===== src/rtl/data_ram_arbiter_pkg.sv =====
// Shared constants for the data RAM arbiter: FSM encodings, requester IDs
// and the width of the access-window counter.
package data_ram_arbiter_pkg;

    typedef enum logic [1:0] {
        ST_IDLE   = 2'd0,
        ST_ACCESS = 2'd1,
        ST_DONE   = 2'd2
    } state_t;

    localparam logic REQ_CPU = 1'b0;
    localparam logic REQ_LDR = 1'b1;

    // Wide enough for ACCESS_CYCLES-1 with ACCESS_CYCLES up to 15.
    localparam int CNT_W = 4;

endpackage


===== src/rtl/data_ram_arbiter_rr_pick2.sv =====
// Combinational 2-way round-robin select: a lone requester wins outright,
// a tie goes to whichever requester was not served last.
module data_ram_arbiter_rr_pick2
    import data_ram_arbiter_pkg::*;
(
    input  logic req0,
    input  logic req1,
    input  logic last,
    output logic grant_valid,
    output logic grant_id
);

    always_comb begin
        grant_valid = req0 | req1;
        if (req0 && req1) begin
            grant_id = ~last;
        end else if (req1) begin
            grant_id = REQ_LDR;
        end else begin
            grant_id = REQ_CPU;
        end
    end

endmodule


===== src/rtl/data_ram_arbiter.sv =====
// Shares one single-port data RAM between the CPU (port 0) and the loader
// (port 1) with round-robin arbitration and a fixed-length strobe window.
module data_ram_arbiter
    import data_ram_arbiter_pkg::*;
#(
    parameter int ADDR_W        = 32,
    parameter int DATA_W        = 32,
    parameter int ACCESS_CYCLES = 1
) (
    input  logic              clk,
    input  logic              rst,
    input  logic              req0,
    input  logic              we0,
    input  logic [ADDR_W-1:0] addr0,
    input  logic [DATA_W-1:0] wdata0,
    output logic              ack0,
    input  logic              req1,
    input  logic              we1,
    input  logic [ADDR_W-1:0] addr1,
    input  logic [DATA_W-1:0] wdata1,
    output logic              ack1,
    output logic [DATA_W-1:0] rdata,
    output logic              busy,
    output logic              owner,
    output logic [ADDR_W-1:0] address,
    output logic [DATA_W-1:0] wdata,
    output logic              mem_wr,
    output logic              mem_rd,
    input  logic [DATA_W-1:0] rd_data
);

    generate
        if (ACCESS_CYCLES < 1 || ACCESS_CYCLES > 15) begin : g_bad_cfg
            $error("data_ram_arbiter: ACCESS_CYCLES=%0d is outside 1..15", ACCESS_CYCLES);
        end
    endgenerate

    localparam logic [CNT_W-1:0] CNT_LOAD = CNT_W'(ACCESS_CYCLES - 1);

    state_t              state, state_next;
    logic [CNT_W-1:0]    cnt, cnt_next;
    logic                we_lat, we_lat_next;
    logic                last, last_next;
    logic                grant_valid, grant_id;

    logic                ack0_next, ack1_next, busy_next, owner_next;
    logic                mem_wr_next, mem_rd_next;
    logic [DATA_W-1:0]   rdata_next, wdata_next;
    logic [ADDR_W-1:0]   address_next;
    logic                sel_we;

    data_ram_arbiter_rr_pick2 u_pick (
        .req0        (req0),
        .req1        (req1),
        .last        (last),
        .grant_valid (grant_valid),
        .grant_id    (grant_id)
    );

    // Handshake: a requester raises req with we/addr/wdata and holds them
    // until it sees its one-cycle ack, then drops req at the edge ending the
    // ack cycle. req is only sampled in IDLE, so a req still high after DONE
    // is a fresh access and a dropped req is never served twice.
    always_comb begin
        state_next   = state;
        cnt_next     = cnt;
        we_lat_next  = we_lat;
        last_next    = last;
        ack0_next    = 1'b0;
        ack1_next    = 1'b0;
        busy_next    = busy;
        owner_next   = owner;
        rdata_next   = rdata;
        address_next = address;
        wdata_next   = wdata;
        mem_wr_next  = mem_wr;
        mem_rd_next  = mem_rd;
        sel_we       = (grant_id == REQ_LDR) ? we1 : we0;

        case (state)
            ST_IDLE: begin
                if (grant_valid) begin
                    state_next   = ST_ACCESS;
                    owner_next   = grant_id;
                    we_lat_next  = sel_we;
                    address_next = (grant_id == REQ_LDR) ? addr1 : addr0;
                    wdata_next   = (grant_id == REQ_LDR) ? wdata1 : wdata0;
                    cnt_next     = CNT_LOAD;
                    busy_next    = 1'b1;
                    mem_wr_next  = sel_we;
                    mem_rd_next  = ~sel_we;
                end
            end
            ST_ACCESS: begin
                if (cnt != '0) begin
                    cnt_next = cnt - CNT_W'(1);
                end else begin
                    // rd_data is combinational on the held address, so it is
                    // settled by the final strobe cycle.
                    if (!we_lat) begin
                        rdata_next = rd_data;
                    end
                    mem_wr_next = 1'b0;
                    mem_rd_next = 1'b0;
                    ack0_next   = (owner == REQ_CPU);
                    ack1_next   = (owner == REQ_LDR);
                    last_next   = owner;
                    state_next  = ST_DONE;
                end
            end
            ST_DONE: begin
                busy_next  = 1'b0;
                state_next = ST_IDLE;
            end
            default: begin
                busy_next   = 1'b0;
                mem_wr_next = 1'b0;
                mem_rd_next = 1'b0;
                state_next  = ST_IDLE;
            end
        endcase
    end

    always_ff @(posedge clk) begin
        if (rst) begin
            state   <= ST_IDLE;
            cnt     <= '0;
            we_lat  <= 1'b0;
            last    <= REQ_LDR;
            ack0    <= 1'b0;
            ack1    <= 1'b0;
            busy    <= 1'b0;
            owner   <= REQ_CPU;
            rdata   <= '0;
            address <= '0;
            wdata   <= '0;
            mem_wr  <= 1'b0;
            mem_rd  <= 1'b0;
        end else begin
            state   <= state_next;
            cnt     <= cnt_next;
            we_lat  <= we_lat_next;
            last    <= last_next;
            ack0    <= ack0_next;
            ack1    <= ack1_next;
            busy    <= busy_next;
            owner   <= owner_next;
            rdata   <= rdata_next;
            address <= address_next;
            wdata   <= wdata_next;
            mem_wr  <= mem_wr_next;
            mem_rd  <= mem_rd_next;
        end
    end

endmodule

===== config.mk =====
export PLATFORM = ihp-sg13g2
export DESIGN_NAME = data_ram_arbiter
export DESIGN_NICKNAME = d
export VERILOG_FILES = /design/src/rtl/data_ram_arbiter_pkg.sv /design/src/rtl/data_ram_arbiter_rr_pick2.sv /design/src/rtl/data_ram_arbiter.sv
export SDC_FILE = /design/constraint.sdc
export NUM_CORES = 1
export LEC_CHECK = 0
export BUFFER_PORTS_ARGS = -buffer_cell sg13g2_buf_2
export CAP_MARGIN = 20
export CORE_UTILIZATION = 30
export DETAILED_ROUTE_END_ITERATION = 12
export PLACE_DENSITY = 0.58
export SETUP_SLACK_MARGIN = 0.05
export SLEW_MARGIN = 20
export SYNTH_ARGS = -nofsm -noshare
export SYNTH_HDL_FRONTEND = slang
export SYNTH_SLANG_ARGS = --single-unit

===== constraint.sdc =====
create_clock -name clk -period 1.6 [get_ports clk]
set_clock_uncertainty 0.1 [all_clocks]
set_input_delay 0.08 -clock clk [delete_from_list [all_inputs] [get_ports clk]]
set_output_delay 0.08 -clock clk [all_outputs]
set_load 0.05 [all_outputs]

===== ihp-sg13g2_excerpts/config.mk =====
# Some lines of ihp-sg13g2/config.mk
# The design's config.mk overrides what is set with ?=.
export DONT_USE_CELLS += \
sg13g2_lgcp_1 \
sg13g2_sighold \
sg13g2_slgcp_1 \
sg13g2_dfrbp_2
export IO_PLACER_V ?= Metal2
export IO_PLACER_H ?= Metal3
export MIN_ROUTING_LAYER    ?= Metal2
export MAX_ROUTING_LAYER    ?= Metal5

===== ihp-sg13g2_excerpts/tech.lef =====
# Some lines of ihp-sg13g2/lef/sg13g2_tech.lef
LAYER Metal1
  TYPE ROUTING ;
  DIRECTION HORIZONTAL ;
  PITCH 0.42 ;
  WIDTH 0.16 ;
END Metal1
LAYER Metal2
  TYPE ROUTING ;
  DIRECTION VERTICAL ;
  PITCH 0.48 ;
  WIDTH 0.20 ;
END Metal2
LAYER Metal3
  TYPE ROUTING ;
  DIRECTION HORIZONTAL ;
  PITCH 0.42 ;
  WIDTH 0.20 ;
END Metal3
LAYER Metal4
  TYPE ROUTING ;
  DIRECTION VERTICAL ;
  PITCH 0.48 ;
  WIDTH 0.20 ;
END Metal4
LAYER Metal5
  TYPE ROUTING ;
  DIRECTION HORIZONTAL ;
  PITCH 0.42 ;
  WIDTH 0.20 ;
END Metal5
# Some lines of ihp-sg13g2/lef/sg13g2_stdcell.lef
SITE CoreSite
  CLASS CORE ;
  SIZE 0.48 BY 3.78 ;
END CoreSite

===== ihp-sg13g2_excerpts/setRC.tcl =====
# Some lines of ihp-sg13g2/setRC.tcl
# Resistance in kohm and capacitance in pF, per um of wire. Final timing uses extracted values instead.
set_layer_rc -layer Metal2 -resistance 2.53519E-03 -capacitance 1.69121E-04
set_layer_rc -layer Metal3 -resistance 1.54329E-03 -capacitance 1.82832E-04
set_layer_rc -layer Metal4 -resistance 6.31424E-04 -capacitance 1.66454E-04
set_layer_rc -layer Metal5 -resistance 6.84051E-04 -capacitance 8.57431E-05
set_wire_rc -signal -resistance 2.07259E-03 -capacitance 1.73072E-04
set_wire_rc -clock -resistance 2.48603E-03 -capacitance 1.44812E-04

===== ihp-sg13g2_excerpts/cells.lib =====
/* Parts of the Liberty data used for synthesis and timing (excerpt, values as in the source). It
   holds, for a selection of cell families, the type with the most instances after synthesis of run
   1. Some cells of the worst setup path after layout of run 1 are included. Delay tables are given
   for some arcs of that path, cut to the rows and columns near its slews and loads. Other cells,
   attributes and tables are omitted. */
/* ihp-sg13g2/lib/sg13g2_stdcell_typ_1p20V_25C.lib */
library (sg13g2_stdcell_typ_1p20V_25C) {
  delay_model : table_lookup;
  capacitive_load_unit (1,pf);
  leakage_power_unit : "1pW";
  time_unit : "1ns";
  voltage_unit : "1V";
  nom_temperature : 25;
  nom_voltage : 1.2;
  operating_conditions (sg13g2_stdcell_typ_1p20V_25C) {
    process : 1;
    temperature : 25;
    voltage : 1.2;
  }
  lu_table_template (TIMING_DELAY_7x7ds1) {
    variable_1 : input_net_transition;
    variable_2 : total_output_net_capacitance;
  }
  cell (sg13g2_a21oi_1) {
    area : 9.072;
    cell_leakage_power : 114.477;
    pin (Y) {
      direction : "output";
      function : "!((A1*A2)+B1)";
      timing () {
        related_pin : "A2";
        timing_sense : negative_unate;
        timing_type : combinational;
        cell_rise (TIMING_DELAY_7x7ds1) {
          index_1 ("0.0186, 0.0966, 0.174");
          index_2 ("0.001, 0.0234, 0.039");
          values ( \
            "0.0549455, 0.186451, 0.276798", \
            "0.0831245, 0.219637, 0.310125", \
            "0.100136, 0.247476, 0.338835" \
          );
        }
        cell_fall (TIMING_DELAY_7x7ds1) {
          index_1 ("0.0186, 0.0966, 0.174, 0.3294");
          index_2 ("0.001, 0.0234, 0.039");
          values ( \
            "0.0437264, 0.138243, 0.202253", \
            "0.0725252, 0.175583, 0.240124", \
            "0.0914559, 0.207923, 0.275062", \
            "0.117786, 0.261257, 0.336195" \
          );
        }
      }
    }
    pin (A1) {
      direction : "input";
      capacitance : 0.00301392;
      rise_capacitance : 0.00298592;
      fall_capacitance : 0.00304192;
    }
    pin (A2) {
      direction : "input";
      capacitance : 0.00304949;
      rise_capacitance : 0.00309582;
      fall_capacitance : 0.00300316;
    }
    pin (B1) {
      direction : "input";
      capacitance : 0.00287829;
      rise_capacitance : 0.0029488;
      fall_capacitance : 0.00280779;
    }
  }
  cell (sg13g2_dfrbpq_1) {
    area : 48.9888;
    cell_leakage_power : 510.516;
    pin (Q) {
      direction : "output";
      function : "IQ";
      timing () {
        related_pin : "CLK";
        timing_sense : non_unate;
        timing_type : rising_edge;
        cell_rise (TIMING_DELAY_7x7ds1) {
          index_1 ("0.0186, 0.0966");
          index_2 ("0.001, 0.0234");
          values ( \
            "0.156312, 0.221556", \
            "0.193883, 0.259702" \
          );
        }
      }
    }
    pin (CLK) {
      direction : "input";
      capacitance : 0.00276968;
      rise_capacitance : 0.00296935;
      fall_capacitance : 0.00253673;
    }
    pin (D) {
      direction : "input";
      capacitance : 0.00141962;
      rise_capacitance : 0.00140953;
      fall_capacitance : 0.00142972;
    }
    pin (RESET_B) {
      direction : "input";
      capacitance : 0.00508666;
      rise_capacitance : 0.00509659;
      fall_capacitance : 0.00507838;
    }
    ff (IQ,IQN) {
      clear : "RESET_B'";
      clocked_on : "CLK";
      next_state : "D";
    }
  }
  cell (sg13g2_dlygate4sd3_1) {
    area : 16.3296;
    pin (X) {
      direction : "output";
      function : "A";
      timing () {
        related_pin : "A";
        timing_sense : positive_unate;
        timing_type : combinational;
        cell_rise (TIMING_DELAY_7x7ds1) {
          index_1 ("0.0186, 0.0966");
          index_2 ("0.001, 0.0234");
          values ( \
            "0.345051, 0.422955", \
            "0.385669, 0.463611" \
          );
        }
      }
    }
    pin (A) {
      direction : "input";
      capacitance : 0.00150175;
      rise_capacitance : 0.00148316;
      fall_capacitance : 0.00152035;
    }
  }
  cell (sg13g2_nand2_1) {
    area : 7.2576;
    cell_leakage_power : 81.2456;
    pin (Y) {
      direction : "output";
      function : "!(A*B)";
      timing () {
        related_pin : "A";
        timing_sense : negative_unate;
        timing_type : combinational;
        cell_fall (TIMING_DELAY_7x7ds1) {
          index_1 ("0.0186, 0.0966");
          index_2 ("0.001, 0.0234");
          values ( \
            "0.0301493, 0.124142", \
            "0.0529312, 0.165599" \
          );
        }
      }
    }
    pin (A) {
      direction : "input";
      capacitance : 0.00288593;
      rise_capacitance : 0.00292764;
      fall_capacitance : 0.00284422;
    }
    pin (B) {
      direction : "input";
      capacitance : 0.00297812;
      rise_capacitance : 0.00309603;
      fall_capacitance : 0.0028602;
    }
  }
  cell (sg13g2_o21ai_1) {
    area : 9.072;
    cell_leakage_power : 126.64;
    pin (Y) {
      direction : "output";
      function : "!((A1+A2)*B1)";
    }
    pin (A1) {
      direction : "input";
      capacitance : 0.00337155;
      rise_capacitance : 0.00346418;
      fall_capacitance : 0.00327892;
    }
    pin (A2) {
      direction : "input";
      capacitance : 0.0033406;
      rise_capacitance : 0.00352754;
      fall_capacitance : 0.00315366;
    }
    pin (B1) {
      direction : "input";
      capacitance : 0.00320963;
      rise_capacitance : 0.00329962;
      fall_capacitance : 0.00311964;
    }
  }
}

# After elaboration in Yosys (flattened, before gate mapping)
# Cells that the tools add are included.
word_totals:
  output_inout_bits: 102
  input_bits: 166
  reg_bits: 110
  wordCells: 57
classes:
  eq_ne: 5
  mux: 18
  addsub: 1
  reduce_logical: 12
  n_bitwise: 8
ops:
  columns: ["op", "n"]
  rows:
  - ["$mux W32", 2]
  - ["$reduce_and A3 Y1", 3]
  - ["$mux W4", 2]
  - ["$pmux W4 S2", 1]
  - ["$reduce_and A2 Y1", 4]
  - ["$mux W1", 7]
  - ["$not A1 Y1", 7]
  - ["$ne A2 B2 Y1 const B", 3]
  - ["$pmux W1 S3", 2]
  - ["$mux W2", 2]
  - ["$pmux W2 S2", 1]
  - ["$reduce_bool A4 Y1", 1]
  - ["$sub A4 B1 Y4 const B", 1]
  - ["$reduce_or A3 Y1", 1]
  - ["$eq A2 B1 Y1 const B", 1]
  - ["$eq A2 B2 Y1 const B", 1]
  - ["$logic_not A2 Y1", 1]
  - ["$pmux W1 S2", 1]
  - ["$reduce_bool A2 Y1", 1]
  - ["$logic_and A1 B1 Y1", 1]
  - ["$or A1 B1 Y1", 1]

# Logic depth before layout (Yosys ltp)
# Gate-level depths: netlist of run 1.
depth:
  word_depth: 6
  depth_mapped: 7
  mapped_depth_nobuf: 4

# Cells and area by module
# A second synthesis of run 1 with hierarchy kept.
unflattened:
  cells_unflattened: 582
  hier_area_um2: 10574.3
by_module_without_submodules:
  columns: ["module", "seq_area_each_um2", "area_per_inst_um2", "n_inst", "cells_per_inst"]
  rows:
  - ["data_ram_arbiter", 5388.8, 10550.7, 1, 579]
  - ["data_ram_arbiter_rr_pick2", 0.0, 23.6, 1, 3]

# Worst setup path after synthesis of run 1
# No wires, ideal clock.
synth_path:
  path_type: "reg-to-reg"
  from: "register state[0]"
  to: "register rdata[10]"
  required_time_ns: 1.372
  setup_ns: 0.128
  slack_ns: 0.561
  period_less_slack_ns: 1.039
  n_path_buf: 2
  path_stages_with_launch: 7
  t_arrival_ns: 0.810
  path_cell_list: "dfrbpq_1 > nor2b_2 > and4_1 > buf_8 > buf_16 > nand2_2 > a21oi_2"
synth_between:
  elab_chain_len: 2
synth_rtl:
  columns: ["element", "line_no", "source"]
  rows:
  - ["start, declared", "data_ram_arbiter.sv:40", "state_t state, state_next;"]
  - ["start signal, assigned", "data_ram_arbiter.sv:140", "state <= state_next;"]
  - ["$eq A2 B1 Y1", "data_ram_arbiter.sv:80", "case (state)"]
  - ["$reduce_and A3 Y1 (no line)", null, null]
  - ["end signal, assigned", "data_ram_arbiter.sv:148", "rdata <= rdata_next;"]
  - ["end, declared", "data_ram_arbiter.sv:22", "output logic [DATA_W-1:0] rdata,"]
# No other way between the ends.
# A chain may end at the register's enable or synchronous reset.

# Worst setup path after layout of run 1
layout_path:
  from: "register last"
  to: "register address[16]"
layout_between:
  elab_chain_len: 3
layout_rtl:
  columns: ["element", "line_no", "source"]
  rows:
  - ["start, declared", "data_ram_arbiter.sv:43", "logic last, last_next;"]
  - ["start signal, assigned", "data_ram_arbiter.sv:143", "last <= last_next;"]
  - ["$not A1 Y1", "data_ram_arbiter_rr_pick2.sv:16", "grant_id = ~last;"]
  - ["$mux W1", "data_ram_arbiter_rr_pick2.sv:15", "if (req0 && req1) begin"]
  - ["$mux W32", "data_ram_arbiter.sv:86", "address_next = (grant_id == REQ_LDR) ? addr1 : addr0;"]
  - ["end signal, assigned", "data_ram_arbiter.sv:149", "address <= address_next;"]
  - ["end, declared", "data_ram_arbiter.sv:25", "output logic [ADDR_W-1:0] address,"]
# No other way between the ends.

# Cells and area after synthesis of run 1, for the excerpt's cell types
synth_cell_usage:
  columns: ["cell_type", "n", "area_um2"]
  rows:
  - ["a21oi_1", 139, 1261.0]
  - ["dfrbpq_1", 110, 5388.8]
  - ["nand2_1", 104, 754.8]
  - ["o21ai_1", 71, 644.1]
  - ["other types (26)", 149, 1910.5]
  - ["all cells", 573, 9959.2]

# Slew, load and delay along the final worst setup path of run 1
# Extracted parasitics: loads include the wires, and delays are computed at the effective capacitance, not at the whole load.
layout_path_start:
  path_type: "reg-to-reg"
  launch_clk_at_ns: 0.2942
layout_path_arcs:
  columns: ["cell_type", "pins", "edge_in_out", "wire_delay_in_ns", "input_slew_ns", "load_cap_pF", "cell_delay_ns"]
  rows:
  - ["dfrbpq_1", "CLK -> Q", "rise -> rise", 0.0000, 0.0300, 0.0078, 0.1816]
  - ["nand2_1", "A -> Y", "rise -> fall", 0.0000, 0.0418, 0.0183, 0.1136]
  - ["nand2_2", "B -> Y", "fall -> rise", 0.0001, 0.1148, 0.0560, 0.1544]
  - ["buf_1", "A -> X", "rise -> rise", 0.0010, 0.1332, 0.0398, 0.2050]
  - ["a21oi_1", "A2 -> Y", "rise -> fall", 0.0003, 0.1676, 0.0043, 0.1067]
  - ["a21oi_1", "A2 -> Y", "fall -> rise", 0.0000, 0.0610, 0.0072, 0.1075]
  - ["dlygate4sd3_1", "A -> X", "rise -> rise", 0.0001, 0.0872, 0.0045, 0.3930]
layout_path_end:
  t_arrival_ns: 1.5577
  required_time_ns: 1.6872
  slack_ns: 0.1295

==> results of run 1 <==
==> what timing repair did <==
action | 4_1_cts | 5_1_grt
resized for setup | 0 | 9
setup buffers | 0 | 4
hold buffers | 164 | 0
endpoints found under the hold margin | 102 | 0
endpoints found under the setup margin | 0 | 28
==> registers in the layout, indices dropped and copies added (netlist names) <==
register  cells
ack0          1
ack1          1
address      32
busy          1
cnt           4
last          1
mem_rd        1
mem_wr        1
owner         1
rdata        32
state         2
wdata        32
we_lat        1
==> power by group through the flow <==
stage	clock network [mW]	logic [mW]	registers, mW
after floorplan	0	0.585	4.61
after global routing	2.46	1.89	4.19
after CTS	2.36	1.74	4.17
final	2.30	1.77	4.17
after detailed placement	0	1.44	4.20
after global placement	0	1.44	4.20
==> cell usage after synthesis <==
cell type        number  share of area
sg13g2_nor2b_1        3         0.0027
sg13g2_and4_1         1         0.0015
sg13g2_inv_1          5         0.0027
sg13g2_nand2_2       30          0.033
sg13g2_or2_1          1        0.00091
sg13g2_buf_4         11          0.016
sg13g2_buf_16         3          0.014
sg13g2_nand3_1        3         0.0027
sg13g2_nand2_1      104          0.076
sg13g2_o21ai_1       71          0.065
sg13g2_nor3_1         2         0.0018
sg13g2_nand2b_1       3         0.0027
sg13g2_a21oi_1      139           0.13
sg13g2_buf_2         18          0.016
sg13g2_inv_2          1        0.00073
sg13g2_dfrbpq_1     110           0.54
sg13g2_buf_1          7         0.0051
sg13g2_or3_2          1         0.0015
sg13g2_a22oi_1        1         0.0011
sg13g2_nor3_2         1         0.0016
sg13g2_nor4_1         2         0.0022
sg13g2_buf_8         12          0.028
sg13g2_and2_1         2         0.0018
sg13g2_nor2b_2        1         0.0013
sg13g2_a21o_1         1         0.0013
sg13g2_tiehi          1        0.00073
sg13g2_a21oi_2       31          0.045
sg13g2_nand4_1        1         0.0011
sg13g2_nor2_1         5         0.0036
sg13g2_nor2_2         2         0.0022
==> worst max path at each step <==
stage,startpoint,cells past startpoint,slack (ns),to
2_1_floorplan,state[0],6,0.56,rdata[10]
3_3_place_gp,state[0],6,0.35,rdata[12]
3_5_place_dp,state[0],6,0.32,rdata[12]
4_1_cts,last,7,0.07,wdata[12]
5_1_grt,last,6,0.06,mem_rd
6_report,last,6,0.13,address[16]
==> per-layer routing <==
metal   routed length (um)  track usage
Metal3               13090       0.1261
Metal5                   5            0
Metal2               15440       0.2026
Metal4                 655     0.001581
==> worst min-delay path: stages <==
cell	delay (ns)
sg13g2_buf_2	0.09
sg13g2_and2_2	0.13
sg13g2_nand2_1	0.05
sg13g2_a21oi_1	0.05
==> cell type report <==
cell class	count	area (um^2)
Clock buffer	17	749.3
Clock inverter	2	10.89
Fill cell	1810	15860
Inverter	6	34.47
Multi-Input combinational cell	405	3741
Sequential cell	110	5389
Tie cell	110	798.3
Timing Repair Buffer	508	5741
==> metrics by stage <==
stage	setup slack [ns]	utilization	total power [mW]	hold slack (ns)	std cells
final	0.1295	0.5094	8.237	0.03036	1158
after CTS	0.06662	0.5078	8.275	0.01036	1154
after global routing	0.05728	0.5094	8.531	0.02358	1158
after global placement	0.3474	0.4014	5.641	0.1481	971
after detailed placement	0.3241	0.4014	5.639	0.1483	971
after floorplan	0.5615	-	5.198	0.07918	682
==> logic make-up (layout without fill, tap and decap cells) <==
logic type / count (synthesis) / count (layout) / share of synthesized area
AO/OA/AOI/OAI: 243 / 243 / 0.2388
AND/OR/NAND/NOR: 162 / 162 / 0.1363
flip-flops: 110 / 110 / 0.5411
buffers and inverters: 57 / 533 / 0.08308
other: 1 / 110 / 0.0007287
==> results.txt, run 1 <==
----------------------------------------------------
[Routing]
  Post-detailed-routing wire length ... 29.19 mm
  Drt via density ... 4.997
  Number of DRC markers in iteration 0 ... 252
  Drc violations ... 0
  Per-cell routed wire length ... 25.21 um
  Drt first pass iters ... 4
  Remaining antenna violation count ... 0
  Vias ... 5,787

[Worst setup path]
  Type of the worst setup path ... reg2reg
  Max incr delay on CP ... 0.39 ns
  Depth of the worst register-to-register path ... 6
  Critical-path cell list ... nand2_1 -> nand2_2 -> buf_1 -> a21oi_1 -> a21oi_1 -> dlygate4sd3_1
  Cell with the most instances on the worst path ... sg13g2_a21oi_1
  Critical path fanouts, max ... 8
  FF-to-FF setup slack ... 0.13 ns
  Startpoint of the lowest-slack register-to-register path ... last
  Crit path capture type ... register
  Total buffers and inverters traversed by the critical path ... 2
  Critical path data arrival time ... 1.56 ns
  Critical register-to-register path endpoint ... address[16]
  Startpoint type of the worst setup path ... register
  WP data required ... 1.69 ns
  Crit path max-delay cell type ... sg13g2_dlygate4sd3_1
  Cell family contributing the most delay on the critical path ... buffers and inverters

[Synth]
  Sequential area share after synthesis ... 0.5411
  Number of synthesis warnings ... 1
  Post-synthesis cell area ... 0.009959 mm^2
  Distinct cell type count after synthesis ... 30
  Gate count after technology mapping ... 573
  Average footprint of a synthesized cell ... 17.38 um^2
  Number of storage elements in the synthesis netlist ... 110

[Power]
  Switching part of the total power ... 0.2345
  Combinational Power Share ... 0.215
  Net load switching power ... 1.931 mW
  Clock share of power ... 0.279
  Power density over the cells ... 500.3 mW/mm^2
  P_leak ... 1133 nW
  Reg power frac ... 0.506
  Cell-internal power ... 6.304 mW
  Peak ir drop on the vdd network ... 12.72 mV

[CTS]
  CTS tree ... done
  Root Driver ... sg13g2_buf_8
  Number of buffers between clock root and the deepest sink ... 2
  Number of buffers added by the clock tree synthesis step ... 17
  Number of levels the H-tree was split into ... 4
  CTS clk-pin slew, worst paths ... 0.03 ns
  Num Clock Sinks ... 110
  Clock latency on the worst-skew pair ... 0.30 ns

[Place]
  Final weighted congestion in routability-driven placement ... 0.5846
  PortBufs ... 267
  DP Area ... 0.01297 mm^2
  Dpl hpwl ... 21.49 mm

[Cells and area]
  Antenna Diode Count ... 0
  Most used cells in the layout excluding fill and tap cells ... 278 x sg13g2_buf_2, 164 x sg13g2_dlygate4sd3_1, 139 x sg13g2_a21oi_1
  Most common library cell in the layout ignoring fill and taps ... sg13g2_buf_2
  Proportion of layout cells with a drive suffix above 1 ... 0.3195
  Final std cell area, no fill ... 0.01646 mm^2
  Area added between synthesis and finish ... 65.31%
  Net count of the finished layout ... 1,324

[Worst hold path]
  Number of cells on the worst hold path ... 4
  Destination of the worst hold path ... wdata[15]
  Launch instance of the worst min-delay path ... req1
  Worst hold path type ... in2reg

[STA]
  Total Negative Setup Slacks ... 0 ns
  Total of endpoints with negative setup slack in the final report ... 0
  Final-report max-slew violation count ... 0
  Slew at the pin closest to its max-slew limit ... 0.2544 ns
  Max-fanout violation count ... 1
  Worst max-slew margin expressed relative to the limit ... 0.8986
  Number of hold violations in the final report ... 0
  Min Tclk post-route ... 1.471 ns
  Unrepaired setup endpoints after global routing ... false
  Peak clock frequency supported by timing ... 680.0 MHz
  Ratio of final minimum period to clock period ... 0.9191

[Floorplanning]
  Initial core utilization ... 0.3081
  Die Span Y ... 217.2 um
  Overall die area ... 0.04718 mm^2
  I/O pins ... 268
  Std-Cell Core Area ... 0.03232 mm^2
  Count of standard-cell rows ... 47
  Tapcells inserted ... 0
  Width of the die ... 217.2 um

[Global route]
  Pin count of the biggest net entering global routing ... 17
  Global-route wire length before repair ... 43.26 mm
  Total grt overflow ... 0
  Vias in the first global route ... 6,006
  Number of antenna violations at the first check in global routing ... 0
  Gr usage total ... 0.08048

[Run status]
  Violations in the final reports ... fanout limit
  Outcome ... complete, but fails checks

[Flow run]
  Max-Cap Viols ... 0

----------------------------------------------------
Note: power is estimated with default switching activity, not from simulation.
==> inputs of run 2 (changes only) <==
- ABC_AREA: unset -> 1
==> results.txt, run 2 <==
----------------------------------------------------
[CTS]
  Clock latency on the worst-skew pair ... 0.30 ns
  Root Driver ... sg13g2_buf_8
  CTS tree ... done
  CTS clk-pin slew, worst paths ... 0.03 ns
  Number of levels the H-tree was split into ... 4
  Num Clock Sinks ... 110
  Number of buffers added by the clock tree synthesis step ... 17
  Post-CTS repair timing setup buffer count ... 0
  Number of buffers between clock root and the deepest sink ... 2

[Worst setup path]
  Cell family contributing the most delay on the critical path ... buffers and inverters
  Critical-path cell list ... nor2_1 -> nor2b_1 -> buf_2 -> nand3_1 -> a21oi_1 -> dlygate4sd3_1
  Number of gates on the worst path with buffers counted ... 6
  FF-to-FF setup slack ... 0.19 ns
  Crit path capture type ... register
  Critical path data arrival time ... 1.49 ns
  Total buffers and inverters traversed by the critical path ... 2
  Max incr delay on CP ... 0.37 ns
  Type of the worst setup path ... reg2reg
  Crit path max-delay cell type ... sg13g2_dlygate4sd3_1
  Startpoint of the lowest-slack register-to-register path ... state[1]
  Startpoint of the worst setup timing path ... state[1]
  Critical path fanouts, max ... 7
  WP data required ... 1.68 ns
  Startpoint type of the worst setup path ... register
  Crit path capture ... we_lat
  Depth of the worst register-to-register path ... 6
  Critical register-to-register path endpoint ... we_lat

[STA]
  Slew at the pin closest to its max-slew limit ... 0.2121 ns
  Min Tclk post-route ... 1.408 ns
  Number of hold violations in the final report ... 0
  Worst max-slew margin expressed relative to the limit ... 0.9154
  Peak clock frequency supported by timing ... 710.0 MHz
  Max-fanout violation count ... 1
  Ratio of final minimum period to clock period ... 0.8803
  Total of endpoints with negative setup slack in the final report ... 0
  Final worst setup slack ... 0.1916 ns
  Unrepaired setup endpoints after global routing ... false
  Post-route worst hold slack ... 0.01369 ns
  Final-report max-slew violation count ... 0
  Total Negative Setup Slacks ... 0 ns

[Power]
  Power density over the cells ... 564.5 mW/mm^2
  Peak ir drop on the vdd network ... 10.59 mV
  P_leak ... 1099 nW

[Synth]
  Leading post-synthesis cells by instance count ... 168 x sg13g2_a21oi_1, 112 x sg13g2_nand2_1, 110 x sg13g2_dfrbpq_1
  Gate count after technology mapping ... 644
  Post-synth top flop ... sg13g2_dfrbpq_1
  Number of synthesis warnings ... 1
  Post-synthesis cell area ... 0.009849 mm^2
  Post-synth top area share ... 0.5472
  Top cells by area in the synthesized netlist ... sg13g2_dfrbpq_1 55%, sg13g2_a21oi_1 15%, sg13g2_nand2_1 8.3%, sg13g2_o21ai_1 6.3%, sg13g2_nand3_1 3.3%
  Sequential area share after synthesis ... 0.5472
  Post-synth top area cell ... sg13g2_dfrbpq_1
  Library cell with the highest instance count after synthesis ... sg13g2_a21oi_1
  Number of storage elements in the synthesis netlist ... 110
  Distinct cell type count after synthesis ... 21
  Average footprint of a synthesized cell ... 15.29 um^2

[Run status]
  Outcome ... complete, but fails checks
  Violations in the final reports ... fanout limit

[Floorplanning]
  Count of standard-cell rows ... 47
  Die Span Y ... 216.2 um
  Overall die area ... 0.04674 mm^2
  Initial core utilization ... 0.3072
  I/O pins ... 268
  Tapcells inserted ... 0
  Width of the die ... 216.2 um
  Std-Cell Core Area ... 0.03206 mm^2

[Cells and area]
  Total of fill cells in the finished design ... 1,784
  Area added between synthesis and finish ... 69.53%
  Net count of the finished layout ... 1,404
  Proportion of layout cells with a drive suffix above 1 ... 0.2431
  Most common library cell in the layout ignoring fill and taps ... sg13g2_buf_2
  Regs by FF count ... address: 32 flops, rdata: 32 flops, wdata: 32 flops
  Final Non-Filler Cells ... 1,238
  Most used cells in the layout excluding fill and tap cells ... 274 x sg13g2_buf_2, 168 x sg13g2_a21oi_1, 164 x sg13g2_dlygate4sd3_1
  Antenna Diode Count ... 0

[Place]
  Placement-stage worst setup slack ... 0.2476 ns
  Final weighted congestion in routability-driven placement ... 0.6018
  Dpl hpwl ... 22.16 mm
  PortBufs ... 267
  Placed Cells incl. Taps ... 1,055

[Routing]
  Vias ... 6,254
  Post-detailed-routing wire length ... 30.10 mm
  Per-cell routed wire length ... 24.31 um
  Drc violations ... 0
  Number of DRC markers in iteration 0 ... 302
  Max layer used ... Metal4
  Metal4 Routed Length ... 1.037 mm
  Drt via density ... 5.052
  Length of routed Metal3 wiring ... 13.73 mm
  Remaining antenna violation count ... 0
  Drt first pass iters ... 4
  Wire length on Metal2 ... 15.33 mm

[Flow run]
  Max-Cap Viols ... 0

[Worst hold path]
  Worst hold path type ... in2reg

[Global route]
  Gr usage total ... 0.08555
  Global-route wire length before repair ... 45.99 mm
  Number of antenna violations at the first check in global routing ... 0
  Pin count of the biggest net entering global routing ... 17
  Total grt overflow ... 0
  Vias in the first global route ... 6,718

----------------------------------------------------
run 2: changes by cell type in the layout (fill, tap and decap cells not counted), moves of 3 or more:
cell / before / now
sg13g2_inv_1: 7 / 43
sg13g2_nor2_1: 5 / 39
sg13g2_nand3_1: 3 / 36
sg13g2_a21oi_2: 31 / 0
sg13g2_nand2_2: 31 / 1
sg13g2_a21oi_1: 139 / 168
sg13g2_buf_1: 60 / 77
sg13g2_nand2_1: 103 / 112
sg13g2_buf_2: 278 / 274
sg13g2_buf_4: 4 / 1
sg13g2_o21ai_1: 71 / 68
run 2: metrics by stage:
step	power (mW)	area [um^2]	util
2_1_floorplan	6.125	10640	-
3_3_place_gp	6.913	13260	0.4134
3_5_place_dp	6.921	13260	0.4134
4_1_cts	9.492	16690	0.5207
5_1_grt	9.832	16700	0.5207
6_report	9.425	16700	0.5207
run 2: worst register-to-register path, stage by stage, from the launching register on:
cell                  delay, ns
sg13g2_dfrbpq_1            0.20
sg13g2_nor2_1              0.06
sg13g2_nor2b_1             0.18
sg13g2_buf_2               0.17
sg13g2_nand3_1             0.13
sg13g2_a21oi_1             0.08
sg13g2_dlygate4sd3_1       0.37
run 2: how the worst min path moves through the flow:
stage               startpoint     endpoint  slack (ns)  cells past startpoint
finish                     we0       mem_wr        0.01                      4
global route               we0       mem_wr        0.01                      4
CTS                        we0       mem_wr      0.0009                      4
detailed placement   addr1[10]  address[10]        0.16                      3
global placement     addr1[14]  address[14]        0.16                      3
floorplan            addr1[16]  address[16]        0.09                      2
run 2: final cells by class:
cell class | instances | area (um^2) | share of cell area
clock buffers | 17 | 749.3 | 0.04488
clock inverters | 2 | 10.89 | 0.0006520
inverters | 44 | 244.9 | 0.01467
multi-input cells | 436 | 3696 | 0.2214
flip-flops and latches | 110 | 5389 | 0.3228
tie cells | 110 | 798.3 | 0.04782
repair buffers | 519 | 5808 | 0.3479
run 2: timing repair:
| item | in CTS | in global routing |
|---|---|---|
| hold buffers | 164 | 0 |
| endpoints found under the setup margin | 0 | 1 |
| hold endpoints to repair | 101 | 0 |
| gates resized for setup | 0 | 1 |
run 2: report_power, final:
| group | total (mW) | switching (mW) | internal (mW) |
|---|---|---|---|
| Clock | 2.27 | 0.772 | 1.50 |
| Sequential | 4.54 | 0.168 | 4.37 |
| Combinational | 2.61 | 1.67 | 0.938 |
| Total | 9.42 | 2.61 | 6.81 |
run 2: kinds of logic after synthesis:
logic type,Yosys count,share of synthesized area
buf+inv,97,0.07682
flops,110,0.5472
simple gates,198,0.1551
compound gates,237,0.2187
other cells,1,0.0007369
xor+xnor,1,0.001474
run 2: routing by layer:
metal | up-vias | GRT usage
Metal5 | - | 0
Metal2 | 2777 | 0.2069
Metal3 | 159 | 0.1395
Metal1 | 3318 | -
Metal4 | 0 | 0.003080
==> inputs of run 3 (changes only) <==
- RECOVER_POWER: unset -> 50
==> results.txt, run 3 (synthesis gave the netlist of run 2 again) <==
----------------------------------------------------
[Run status]
  Outcome ... complete, but fails checks
  Violations in the final reports ... fanout limit

[STA]
  Post-route worst hold slack ... 0.01752 ns
  Unrepaired setup endpoints after global routing ... false
  Min Tclk post-route ... 1.411 ns
  Total of endpoints with negative setup slack in the final report ... 0
  Number of hold violations in the final report ... 0
  Max-fanout violation count ... 1
  Total Negative Setup Slacks ... 0 ns
  Peak clock frequency supported by timing ... 708.7 MHz
  Final-report max-slew violation count ... 0
  Ratio of final minimum period to clock period ... 0.8818
  Worst max-slew margin expressed relative to the limit ... 0.8926
  Slew at the pin closest to its max-slew limit ... 0.2694 ns

[Worst setup path]
  Critical path data arrival time ... 1.49 ns
  WP data required ... 1.68 ns
  Depth of the worst register-to-register path ... 6
  Crit path capture type ... register
  Critical path fanouts, max ... 7
  Type of the worst setup path ... reg2reg
  Startpoint type of the worst setup path ... register

[Floorplanning]
  Count of standard-cell rows ... 47
  Tapcells inserted ... 0
  Overall die area ... 0.04674 mm^2
  Initial core utilization ... 0.3072
  I/O pins ... 268
  Die Span Y ... 216.2 um
  Std-Cell Core Area ... 0.03206 mm^2
  Width of the die ... 216.2 um

[Place]
  Final weighted congestion in routability-driven placement ... 0.6018
  PortBufs ... 267
  Dpl hpwl ... 22.16 mm

[Cells and area]
  Total of fill cells in the finished design ... 1,838
  Area added between synthesis and finish ... 67.63%
  Net count of the finished layout ... 1,404
  Proportion of layout cells with a drive suffix above 1 ... 0.1599
  Antenna Diode Count ... 0
  Sequential cell area in the final layout ... 0.005389 mm^2
  Footprint of the multi-input gates ... 0.003696 mm^2
  Most used cells in the layout excluding fill and tap cells ... 180 x sg13g2_buf_1, 171 x sg13g2_buf_2, 168 x sg13g2_a21oi_1
  Most common library cell in the layout ignoring fill and taps ... sg13g2_buf_1
  Regs by FF count ... address: 32 flops, rdata: 32 flops, wdata: 32 flops

[Routing]
  Per-cell routed wire length ... 24.22 um
  Number of DRC markers in iteration 0 ... 294
  Drt via density ... 5.041
  Drt first pass iters ... 4
  Remaining antenna violation count ... 0
  Vias ... 6,241
  Drc violations ... 0
  Post-detailed-routing wire length ... 29.98 mm

[CTS]
  Number of buffers added by the clock tree synthesis step ... 17
  Number of buffers between clock root and the deepest sink ... 2
  Number of levels the H-tree was split into ... 4
  CTS clk-pin slew, worst paths ... 0.03 ns
  CTS tree ... done
  Clock latency on the worst-skew pair ... 0.30 ns
  Num Clock Sinks ... 110
  Root Driver ... sg13g2_buf_8
  Post-CTS repair timing setup buffer count ... 0

[Global route]
  Number of antenna violations at the first check in global routing ... 0
  Fraction of Metal2 tracks used by global routing ... 0.2069
  GR Util Metal3 ... 0.1395
  Pin count of the biggest net entering global routing ... 17
  Vias in the first global route ... 6,718
  Total grt overflow ... 0
  Gr usage total ... 0.08555
  GR peak layer ... Metal2
  Global-route wire length before repair ... 45.99 mm
  Global-route track usage on Metal4 ... 0.003080

[Flow run]
  Max-Cap Viols ... 0

[Power]
  Power density over the cells ... 564.5 mW/mm^2
  Peak ir drop on the vdd network ... 6.507 mV
  P_leak ... 1097 nW

[Worst hold path]
  Worst hold path type ... in2reg
  Number of cells on the worst hold path ... 4

----------------------------------------------------
## run 3: changes by cell type in the layout (fill, tap and decap cells not counted)
cell / delta
sg13g2_buf_2: -103
sg13g2_buf_1: +103
## run 3: worst paths after layout
path                            startpoint     end  slack (ns)
worst max-delay path              state[1]  we_lat        0.19
worst min register to register      cnt[3]  cnt[3]        0.18
worst max register to register    state[1]  we_lat        0.19
worst min-delay path                   we0  mem_wr        0.02
## run 3: power breakdown
part           total [mW]  switching (mW)  internal (mW)
clock                2.27           0.773           1.50
combinational        2.51            1.67          0.838
sequential           4.53           0.162           4.37
total                9.32            2.61           6.71
## run 3: area by class of cell
class | instances | share of cell area
clock buffer | 17 | 0.04539
sequential | 110 | 0.3264
clock inverter | 2 | 0.0006594
inverter | 44 | 0.01484
multi-input combinational | 436 | 0.2239
tie | 110 | 0.04836
timing repair buffer | 519 | 0.3405
## run 3: repair_timing
action / in CTS / in global routing
setup endpoints to repair: 0 / 1
hold buffers: 164 / 0
resized for setup: 0 / 1
endpoints found under the hold margin: 101 / 0
## run 3: per-layer routing
| layer | wire (um) | vias up |
|---|---|---|
| Metal5 | 0 | - |
| Metal4 | 1042 | 0 |
| Metal3 | 13740 | 164 |
| Metal2 | 15200 | 2761 |
| Metal1 | - | 3316 |
## run 3: worst max-delay path: stages, from the launching register on
cell and delay, ns:
sg13g2_dfrbpq_1 0.20, sg13g2_nor2_1 0.06, sg13g2_nor2b_1 0.18, sg13g2_buf_2 0.17
sg13g2_nand3_1 0.13, sg13g2_a21oi_1 0.08, sg13g2_dlygate4sd3_1 0.37
## run 3: stage by stage
stage / setup slack, ns / instance area [um^2] / power, mW / util / instances
after floorplan: 0.5443 / 10640 / 6.125 / - / 753
after global placement: 0.2689 / 13260 / 6.913 / 0.4134 / 1055
after detailed placement: 0.2476 / 13260 / 6.921 / 0.4134 / 1055
after CTS: 0.1190 / 16690 / 9.492 / 0.5207 / 1238
after global routing: 0.08926 / 16510 / 9.725 / 0.5149 / 1238
final: 0.1891 / 16510 / 9.319 / 0.5149 / 1238
